[src/rtl/uart_tx_design.sv]
// UART transmitter: byte FIFO feeding an 8N1/8E1 framing FSM with a built-in baud divider.
// The serial line and all status flags come straight from registers.
module uart_tx_design #(
  parameter int CLKS_PER_BIT = 7,
  parameter int FIFO_DEPTH   = 8,
  parameter int PARITY_EN    = 0
) (
  input  logic       clk,
  input  logic       reset,
  input  logic       wr_en,
  input  logic [7:0] d_in,
  output logic       tx,
  output logic       tx_full,
  output logic       tx_empty,
  output logic       tx_busy,
  output logic       overflow
);

  localparam int AW = $clog2(FIFO_DEPTH);
  localparam int CW = (CLKS_PER_BIT > 2) ? $clog2(CLKS_PER_BIT) : 1;

  typedef enum logic [2:0] {IDLE, START, DATA, PARITY, STOP} state_t;

  state_t        state, state_next;
  logic [7:0]    mem [FIFO_DEPTH];
  logic [AW-1:0] wr_ptr, rd_ptr;
  logic [AW:0]   count, count_next;
  logic [CW-1:0] baud_cnt, baud_next;
  logic [2:0]    bit_idx, bit_next;
  logic [7:0]    shift, shift_next;
  logic          parity_bit, parity_next;
  logic          tx_next, push, pop, bit_done;

  assign push     = wr_en && !tx_full;
  assign bit_done = (baud_cnt == CW'(CLKS_PER_BIT - 1));

  always_comb begin
    state_next  = state;
    baud_next   = bit_done ? '0 : baud_cnt + 1'b1;
    bit_next    = bit_idx;
    shift_next  = shift;
    parity_next = parity_bit;
    pop         = 1'b0;
    case (state)
      IDLE: begin
        baud_next = '0;
        if (!tx_empty) begin
          pop         = 1'b1;
          state_next  = START;
          shift_next  = mem[rd_ptr];
          parity_next = ^mem[rd_ptr];
        end
      end
      START: begin
        if (bit_done) begin
          state_next = DATA;
          bit_next   = '0;
        end
      end
      DATA: begin
        if (bit_done) begin
          shift_next = {1'b0, shift[7:1]};
          bit_next   = bit_idx + 3'd1;
          if (bit_idx == 3'd7)
            state_next = (PARITY_EN != 0) ? PARITY : STOP;
        end
      end
      PARITY: begin
        if (bit_done) state_next = STOP;
      end
      STOP: begin
        // Chain straight into the next start bit when more data is waiting.
        if (bit_done) begin
          if (!tx_empty) begin
            pop         = 1'b1;
            state_next  = START;
            shift_next  = mem[rd_ptr];
            parity_next = ^mem[rd_ptr];
          end else begin
            state_next = IDLE;
          end
        end
      end
      default: state_next = IDLE;
    endcase

    case (state_next)
      START:   tx_next = 1'b0;
      DATA:    tx_next = shift_next[0];
      PARITY:  tx_next = parity_next;
      default: tx_next = 1'b1;
    endcase

    count_next = count + (AW+1)'(push) - (AW+1)'(pop);
  end

  // Storage is not reset; clearing the pointers discards its contents.
  always_ff @(posedge clk) begin
    if (push) mem[wr_ptr] <= d_in;
  end

  always_ff @(posedge clk or negedge reset) begin
    if (!reset) begin
      state      <= IDLE;
      wr_ptr     <= '0;
      rd_ptr     <= '0;
      count      <= '0;
      baud_cnt   <= '0;
      bit_idx    <= '0;
      shift      <= '0;
      parity_bit <= 1'b0;
      tx         <= 1'b1;
      tx_full    <= 1'b0;
      tx_empty   <= 1'b1;
      tx_busy    <= 1'b0;
      overflow   <= 1'b0;
    end else begin
      state      <= state_next;
      baud_cnt   <= baud_next;
      bit_idx    <= bit_next;
      shift      <= shift_next;
      parity_bit <= parity_next;
      tx         <= tx_next;
      count      <= count_next;
      tx_full    <= (count_next == (AW+1)'(FIFO_DEPTH));
      tx_empty   <= (count_next == '0);
      tx_busy    <= (state_next != IDLE);
      overflow   <= wr_en && tx_full;
      if (push) wr_ptr <= wr_ptr + 1'b1;
      if (pop)  rd_ptr <= rd_ptr + 1'b1;
    end
  end

endmodule

[config.mk]
export PLATFORM = ihp-sg13g2
export DESIGN_NAME = uart_tx_design
export DESIGN_NICKNAME = d
export VERILOG_FILES = /design/src/rtl/uart_tx_design.sv
export SDC_FILE = /design/constraint.sdc
export NUM_CORES = 1
export LEC_CHECK = 0
export ABC_CLOCK_PERIOD_IN_PS = 1200
export BUFFER_PORTS_ARGS = -buffer_cell sg13g2_buf_2
export CAP_MARGIN = 15
export CORE_MARGIN = 20
export CORE_UTILIZATION = 35
export CTS_BUF_LIST = sg13g2_buf_16
export DETAILED_ROUTE_END_ITERATION = 10
export SYNTH_ARGS = -nofsm -noshare
export SYNTH_HDL_FRONTEND = slang
export SYNTH_SLANG_ARGS = --single-unit
[constraint.sdc]
create_clock -name clk -period 1.2 [get_ports clk]
set_input_delay 0.3 -clock clk [delete_from_list [all_inputs] [get_ports clk]]
set_output_delay 0.3 -clock clk [all_outputs]
set_load 0.005 [all_outputs]
After elaboration in Yosys (flattened, before gate mapping)
Memory sizes are Yosys's and may differ from the RTL's.
Cells that the tools add are included.

operators by class
  add/sub/neg operators = 6
  multiplexer cells = 26
  eq/ne operators = 13
  reductions and logical operators = 11

operators by type and width
  kind                                           number
  two-way mux 3 bit                              10
  two-way mux 8 bit                              3
  one-hot mux 8 bit (3 select lines)             1
  one-hot mux 3 bit (5 select lines)             1
  adder 3 x 1 -> 3 bit, second input constant    4
  == test 3 x 2 -> 1 bit, second input constant  4
  == test 3 bit, second input constant           3
  XOR reduction 8 bit                            1
  two-way mux 1 bit                              7
  == test 3 x 1 -> 1 bit, second input constant  2
  inequality test 2 bit, second input constant   3
  one-hot mux 3 bit (2 select lines)             1
  AND reduction 3 bit                            2
  nonzero test 3 bit                             2
  adder 4 x 1 -> 4 bit                           1
  == test 4 bit, second input constant           1
  logical NOT 4 bit                              1
  one-hot mux 1 bit (2 select lines)             2
  subtractor 4 x 1 -> 4 bit                      1
  logical NOT 3 bit                              1
  one-hot mux 1 bit (3 select lines)             1
  logical AND 1 bit                              2
  nonzero test 2 bit                             1
  logical NOT 1 bit                              1

storage, ports and cells
  input port bits = 11
  logic and storage cells = 71
  memory bits (writable) = 64
  output and inout bits = 5
  memories = 1
  register bits after elaboration = 33

memories
  memory  words  width  read ports  clocked after memory_dff  write ports  RTL line  RTL
  mem     8      8      1           0                         1            25        logic [7:0] mem [FIFO_DEPTH];

Longest topological paths before layout
Gate-level depths: netlist (run 1).

  depth after elaboration = 6
  gate-level depth with buffers = 9

Worst setup path before layout (run 1)
Ideal clock, no wire load.

  path kind = register -> register
  start = register rd_ptr[0]
  end = register parity_bit
  arrival = 1.167 ns
  setup slack = -0.090 ns
  stages on the path, launching flop included = 9
  path buffers = 2
  required time = 1.077 ns
  setup time = 0.123 ns
  cell sequence = dfrbpq_1 > buf_8 > buf_2 > mux4_1 > mux2_1 > xnor2_1 > xnor2_1 > xnor2_1 > a21oi_1

between the ends
  word-level cells in the longest chain between the ends = 5

RTL lines
  item                                    RTL line  RTL
  start: declaration                      26        logic [AW-1:0] wr_ptr, rd_ptr;
  start signal: assignment                130       if (pop) rd_ptr <= rd_ptr + 1'b1;
  memory read (8 x 8 bit) (*)             -
  XOR reduction 8 bit (*)                 51, 78
  two-way mux 1 bit (*)                   47, 74
  two-way mux 1 bit                       73        if (bit_done) begin
  one-hot mux 1 bit (2 select lines) (*)  44        case (state)
  via parity_next                         31        logic parity_bit, parity_next;
  end signal: assignment                  122       parity_bit <= parity_next;
  end: declaration                        31

Mark *: on every way through the listed nets, which the timed path passes. The rest lies on a longest branch.
A chain may end at the register's enable or synchronous reset.

Worst setup path after layout (run 1)
Ends and elaborated chain as after synthesis.

==> results of run 1 <==
[worst register-to-register path, delay by kind of cell (launching register included)]
kind,cells,stage delay [ps]
muxes,2,390
DFF,1,200
buffers and inverters,1,100
AOI/OAI and AO/OA,1,60
xor gates and xnor gates,3,340
[cell usage in the layout (no fill, tap or decap), types with 4 or more instances in the layout]
master	instances
nor3_1	5
buf_16	18
tiehi	64
a21oi_1	9
nand2b_1	5
dfrbpq_1	95
mux2_1	71
o21ai_1	7
a22oi_1	12
buf_2	21
inv_1	31
xnor2_1	16
nor2_1	8
nand2_1	19
buf_1	46
buf_4	6
mux4_1	16
nand3_1	4
nor4_2	4
buf_8	12
[stage by stage]
step	hold slack [ps]	total power [mW]	util, %	std cells
6_report	307.3	14.62	44.36	504
5_1_grt	309.8	15.27	44.36	504
4_1_cts	294.8	14.61	43.73	492
3_5_place_dp	291.4	11.43	39.88	458
3_3_place_gp	289.4	11.30	39.88	458
2_1_floorplan	280.2	10.19	-	419
[kinds of logic (layout without fill, tap and decap cells)]
| kind of cell | count (synthesis) | in the layout | synth area share, % |
|---|---|---|---|
| AOI/OAI and AO/OA | 33 | 33 | 4.085 |
| xor gates and xnor gates | 18 | 18 | 3.150 |
| buffers and inverters | 50 | 135 | 4.659 |
| DFF | 97 | 97 | 57.29 |
| muxes | 88 | 88 | 23.10 |
| other | 1 | 64 | 0.08749 |
| and+or+nand+nor | 69 | 69 | 7.634 |
[metal layers]
metal	global-route usage [%]	vias to the layer above
Metal5	0	-
Metal4	0	0
Metal3	7.821	37
Metal2	12.69	1307
Metal1	-	1564
[registers in the layout (all words and copies together), names as in the netlist]
signal and count:
mem 64, shift 8, count 4, baud_cnt 3, bit_idx 3, rd_ptr 3, state 3, wr_ptr 3
overflow 1, parity_bit 1, tx 1, tx_busy 1, tx_empty 1, tx_full 1
[final cells by class]
| class | count | area [um^2] | area share [%] |
|---|---|---|---|
| Sequential cell | 97 | 4756 | 46.16 |
| Multi-Input combinational cell | 208 | 3195 | 31.01 |
| Timing Repair Buffer | 86 | 939.9 | 9.123 |
| Clock buffer | 17 | 771.1 | 7.485 |
| Tie cell | 64 | 464.5 | 4.509 |
| Inverter | 17 | 94.35 | 0.9158 |
| Clock inverter | 15 | 81.65 | 0.7925 |
[repair_timing]
item / 4_1_cts / 5_1_grt
gates resized for setup: 7 / 10
pin swaps: 8 / 10
hold endpoints to repair: 0 / 0
endpoints found under the setup margin: 3 / 37
setup buffers: 2 / 13
[power by group]
| group | switching (mW) | total (mW) | internal, mW |
|---|---|---|---|
| clock network | 0.978 | 3.06 | 2.08 |
| registers | 0.591 | 7.09 | 6.50 |
| logic | 1.75 | 4.47 | 2.72 |
[synthesized netlist by cell type, types with 3 or more instances]
cell type / count / area share, %
o21ai_1: 7 / 0.77
nand4_1: 3 / 0.39
nor2b_1: 3 / 0.33
nand3_1: 4 / 0.44
a22oi_1: 12 / 1.6
nor4_1: 5 / 0.66
and2_1: 4 / 0.44
mux4_1: 16 / 7.3
mux2_1: 72 / 16
inv_1: 16 / 1.0
buf_2: 7 / 0.77
nand2b_1: 5 / 0.55
buf_1: 23 / 2.0
nor2_1: 10 / 0.87
xnor2_1: 16 / 2.8
nand2_1: 20 / 1.7
a21oi_1: 10 / 1.1
nor3_1: 5 / 0.55
dfrbpq_1: 97 / 57
[final timing paths]
check / cells past startpoint / slack [ps] / end / from
worst max-delay path: 7 / -20 / parity_bit / rd_ptr[0]
worst min-delay path: 1 / 310 / overflow / tx_full
worst max register to register: 7 / -20 / parity_bit / rd_ptr[0]
worst min register to register: 1 / 310 / overflow / tx_full
max in group asynchronous: 2 / 520 / shift[7] / reset
min in group asynchronous: 1 / 360 / parity_bit / reset
==> impl_metrics.py, run 1 <==
metrics = {
    "run_status": {
        "outcome": "finished with violations",
        "failed_checks": "max-fanout violations, negative setup slack",
    },
    "finish": {
        "area.growth.synth_to_final_pct": 24.19,
        "antenna_cells": 0,
        "nFillCells": 1318,
        "postLayoutCellArea_um2": 10300,
        "nNetsFinal": 502,
        "drive_gt1_share_pct": 14.29,
    },
    "synthesis": {
        "synth_cell_type_count": 32,
        "synth-seq-cells": 97,
        "synthCells": 356,
        "ys.flop_type": "dfrbpq_1",
        "synth_warnings": 1,
        "synth_seq_area_share_pct": 57.29,
        "synthesis.area_um2": 8295,
        "syn_avg_cell_area_um2": 23.30,
    },
    "power_and_ir_drop": {
        "vdd_drop_max_v": 0.01853,
        "powerDensity_nw_per_um2": 1419,
        "p_leak_nw": 886.3,
    },
    "sta": {
        "worst_pin_slew_ps": 253.3,
        "timing.final.hold_violations": 0,
        "setup_viol": 1,
        "setup-tns-final_ps": -17.16,
        "fin_ws_ps": -17.16,
        "slew_headroom_pct": 89.90,
        "grt_setup_unrepaired": "yes",
        "max_freq_mhz": 821.6,
        "skew_ps": 3.994,
        "drv_fanout": 1,
        "drv_slew": 0,
        "fin_crit_sh_pct": 101.4,
        "min_period_ps": 1217,
    },
    "floorplanning": {
        "core_region_area_um2": 23220,
        "io_pins": 16,
        "placementRows": 40,
        "die_area_um2": 37620,
        "well_tap_count": 0,
        "die_w_um": 194.0,
        "start_util_pct": 35.72,
        "die_y_um": 194.0,
    },
    "clock_network": {
        "ctsHoldBuffers": 0,
        "clk_pin_slew_ps": 30,
        "cts_buffers": 17,
        "cts.path.max_buffers": 2,
        "cts_tree": "done",
        "clock_latency_ps": 210,
        "cts_htree_levels": 4,
        "clock-sinks": 97,
        "cts_root_buffer": "buf_16",
    },
    "global_route": {
        "track_usage_pct": 4.995,
        "grt_max_degree": 17,
        "gr-total-overflow": 0,
        "grt_pass1_wl_um": 20810,
        "antenna_found_initial": 0,
        "first_global_vias": 3073,
    },
    "worst_setup_path": {
        "path_cells": "buf_8, mux4_1, mux2_2, xnor2_1, xnor2_1, xnor2_1, a21oi_1",
        "crit_top_cell": "xnor2_1",
        "crit_slowest_cell": "mux4_1",
        "required_ps": 1290,
        "crit_family": "multiplexers",
        "worstSetupPathType": "flop to flop",
        "cp-end-kind": "flop",
        "max_stage_delay_ps": 230,
        "cp_data_arrival_time_ps": 1310,
        "critPathLaunchType": "flop",
        "cp_max_fo": 8,
        "worst-path-buf-inv": 1,
    },
    "placed_design": {
        "numPortBuffers": 15,
        "placed_area_um2": 9261,
        "gp_congestion": 0.4690,
        "dpl.hpwl_um": 9562,
        "pre_cts_ws_ps": -167.1,
    },
    "routing": {
        "wl_metal4_um": 198,
        "wire_per_inst_um": 26.76,
        "highest_layer": "Metal4",
        "vias": 2908,
        "via_per_inst": 5.770,
        "metal2Wirelength_um": 7510,
        "route.metal3.wl_um": 5778,
        "drc": 0,
        "drt-pass1-iter-count": 4,
        "antenna_left": 0,
        "drtIter0Drc": 187,
        "postRouteWirelength_um": 13490,
    },
    "min_path": {
        "hp-class": "flop to flop",
    },
    "job": {
        "cap_violations": 0,
    },
}
No activity file was read; power rests on OpenSTA's default activity.
==> run 2: changes to the inputs <==
--- a/config.mk
+++ b/config.mk
@@ -5,7 +5,7 @@
 export SDC_FILE = /design/constraint.sdc
 export NUM_CORES = 1
 export LEC_CHECK = 0
-export ABC_CLOCK_PERIOD_IN_PS = 1200
+export ABC_CLOCK_PERIOD_IN_PS = 1100
 export BUFFER_PORTS_ARGS = -buffer_cell sg13g2_buf_2
 export CAP_MARGIN = 15
 export CORE_MARGIN = 20
==> constraint.sdc (replaced) <==
create_clock -name clk -period 1.1 [get_ports clk]
set_input_delay 0.275 -clock clk [delete_from_list [all_inputs] [get_ports clk]]
set_output_delay 0.275 -clock clk [all_outputs]
set_load 0.005 [all_outputs]
==> impl_metrics.py, run 2 (synthesis gave the netlist of run 1 again) <==
metrics = {
    "run_status": {
        "outcome": "finished with violations",
        "failed_checks": "max-fanout violations, negative setup slack",
    },
    "sta": {
        "max_freq_mhz": 820.3,
        "slew_headroom_pct": 89.18,
        "setup-tns-final_ps": -435.2,
        "grt_setup_unrepaired": "yes",
        "fin_ws_ps": -119.1,
        "min_period_ps": 1219,
        "timing.final.hold_violations": 0,
        "worst_pin_slew_ps": 271.2,
        "setup_viol": 6,
        "drv_slew": 0,
        "skew_ps": 5.939,
        "drv_fanout": 1,
        "fin_crit_sh_pct": 110.8,
    },
    "finish": {
        "drive_gt1_share_pct": 16.76,
        "top_regs": "mem (64), shift (8), count (4)",
        "largest_reg_flops": 64,
        "stdcell_count": 513,
        "mostFrequentLayoutCells": "92 x dfrbpq_1, 72 x mux2_1, 64 x tiehi",
        "antenna_cells": 0,
        "postLayoutCellArea_um2": 10450,
        "area.growth.synth_to_final_pct": 25.98,
        "seq_area_um2": 4761,
        "final_common_cell": "dfrbpq_1",
        "multi_input_area_um2": 3215,
        "nFillCells": 1317,
        "top_register": "mem",
        "nNetsFinal": 511,
    },
    "floorplanning": {
        "io_pins": 16,
        "placementRows": 40,
        "start_util_pct": 35.72,
        "core_region_area_um2": 23220,
        "die_w_um": 194.0,
        "well_tap_count": 0,
        "die_y_um": 194.0,
        "die_area_um2": 37620,
    },
    "power_and_ir_drop": {
        "powerDensity_nw_per_um2": 1536,
        "vdd_drop_max_v": 0.01645,
        "p_leak_nw": 878.7,
    },
    "placed_design": {
        "placed_area_um2": 9281,
        "place_inst": 463,
        "gp_congestion": 0.4699,
        "pre_cts_ws_ps": -194.3,
        "numPortBuffers": 15,
        "dpl.hpwl_um": 9471,
    },
    "clock_network": {
        "cts_buffers": 17,
        "clk_pin_slew_ps": 30,
        "cts_tree": "done",
        "clock-sinks": 97,
        "cts.path.max_buffers": 2,
        "cts_root_buffer": "buf_16",
        "clock_latency_ps": 220,
        "cts_htree_levels": 4,
        "ctsHoldBuffers": 0,
    },
    "routing": {
        "drtIter0Drc": 87,
        "metal2Wirelength_um": 7500,
        "wl_metal4_um": 209,
        "via_per_inst": 5.848,
        "wire_per_inst_um": 26.96,
        "drc": 0,
        "route.metal3.wl_um": 6118,
        "postRouteWirelength_um": 13830,
        "antenna_left": 0,
        "drt-pass1-iter-count": 4,
        "vias": 3000,
    },
    "global_route": {
        "grt_max_degree": 17,
        "antenna_found_initial": 0,
        "track_usage_pct": 5.116,
        "gr-total-overflow": 0,
        "grt_pass1_wl_um": 21250,
        "first_global_vias": 3203,
    },
    "worst_setup_path": {
        "worstSetupPathType": "flop to flop",
        "critPathLaunchType": "flop",
        "required_ps": 1190,
        "cp_data_arrival_time_ps": 1310,
        "cp-end-kind": "flop",
        "cp_max_fo": 7,
    },
    "job": {
        "cap_violations": 0,
    },
    "min_path": {
        "hp-class": "input pin to flop",
    },
}
==> run 2: layout make-up <==
| class | instances | share of cell area (%) |
|---|---|---|
| clock buffers | 17 | 7.379 |
| clock inverters | 15 | 0.7813 |
| inverters | 17 | 0.9028 |
| multi-input cells | 208 | 30.76 |
| flip-flops and latches | 97 | 45.56 |
| tie cells | 64 | 4.444 |
| repair buffers | 95 | 10.17 |
==> run 2: path summary, 6_finish.rpt <==
path	slack, ps	start	to	depth (start not counted)
worst max-delay path	-120	rd_ptr[0]	parity_bit	7
max in group asynchronous	440	reset	rd_ptr[0]	2
min in group asynchronous	320	reset	bit_idx[2]	1
worst min register to register	310	tx_full	overflow	1
worst min-delay path	230	wr_en	overflow	2
worst max register to register	-120	rd_ptr[0]	parity_bit	7
==> run 2: power breakdown <==
group | switching (mW) | total [mW] | internal [mW]
clock network | 1.08 | 3.35 | 2.27
registers | 0.623 | 7.72 | 7.10
logic | 1.99 | 4.98 | 3.00
==> run 2: routing by layer <==
| metal | vias up | GRT usage, % | share of wire (%) |
|---|---|---|---|
| Metal5 | - | 0 | 0 |
| Metal1 | 1584 | - | - |
| Metal4 | 0 | 0.07204 | 1.5 |
| Metal3 | 30 | 8.251 | 44 |
| Metal2 | 1386 | 12.62 | 54 |
==> run 2: timing repair <==
| action | CTS | global route |
|---|---|---|
| resized for setup | 9 | 23 |
| endpoints found under the setup margin | 19 | 63 |
| cloned | 0 | 0 |
| setup buffers | 8 | 14 |
| pin swaps | 4 | 18 |
==> run 2: critical path, stage by stage, from the launching register on <==
cell      delay [ps]
dfrbpq_2         210
buf_8            100
mux4_1           240
mux2_1           150
xnor2_1          110
xnor2_1          110
xnor2_1          100
a21oi_1           70
==> run 2: stage by stage <==
stage	hold slack (ps)	power, mW	util (%)
after CTS	204.3	16.00	44.14
after global routing	210.9	16.75	45.00
final	228.3	16.05	45.00
after floorplan	280.2	11.21	-
after detailed placement	295.5	12.45	39.96
after global placement	293.5	12.34	39.96
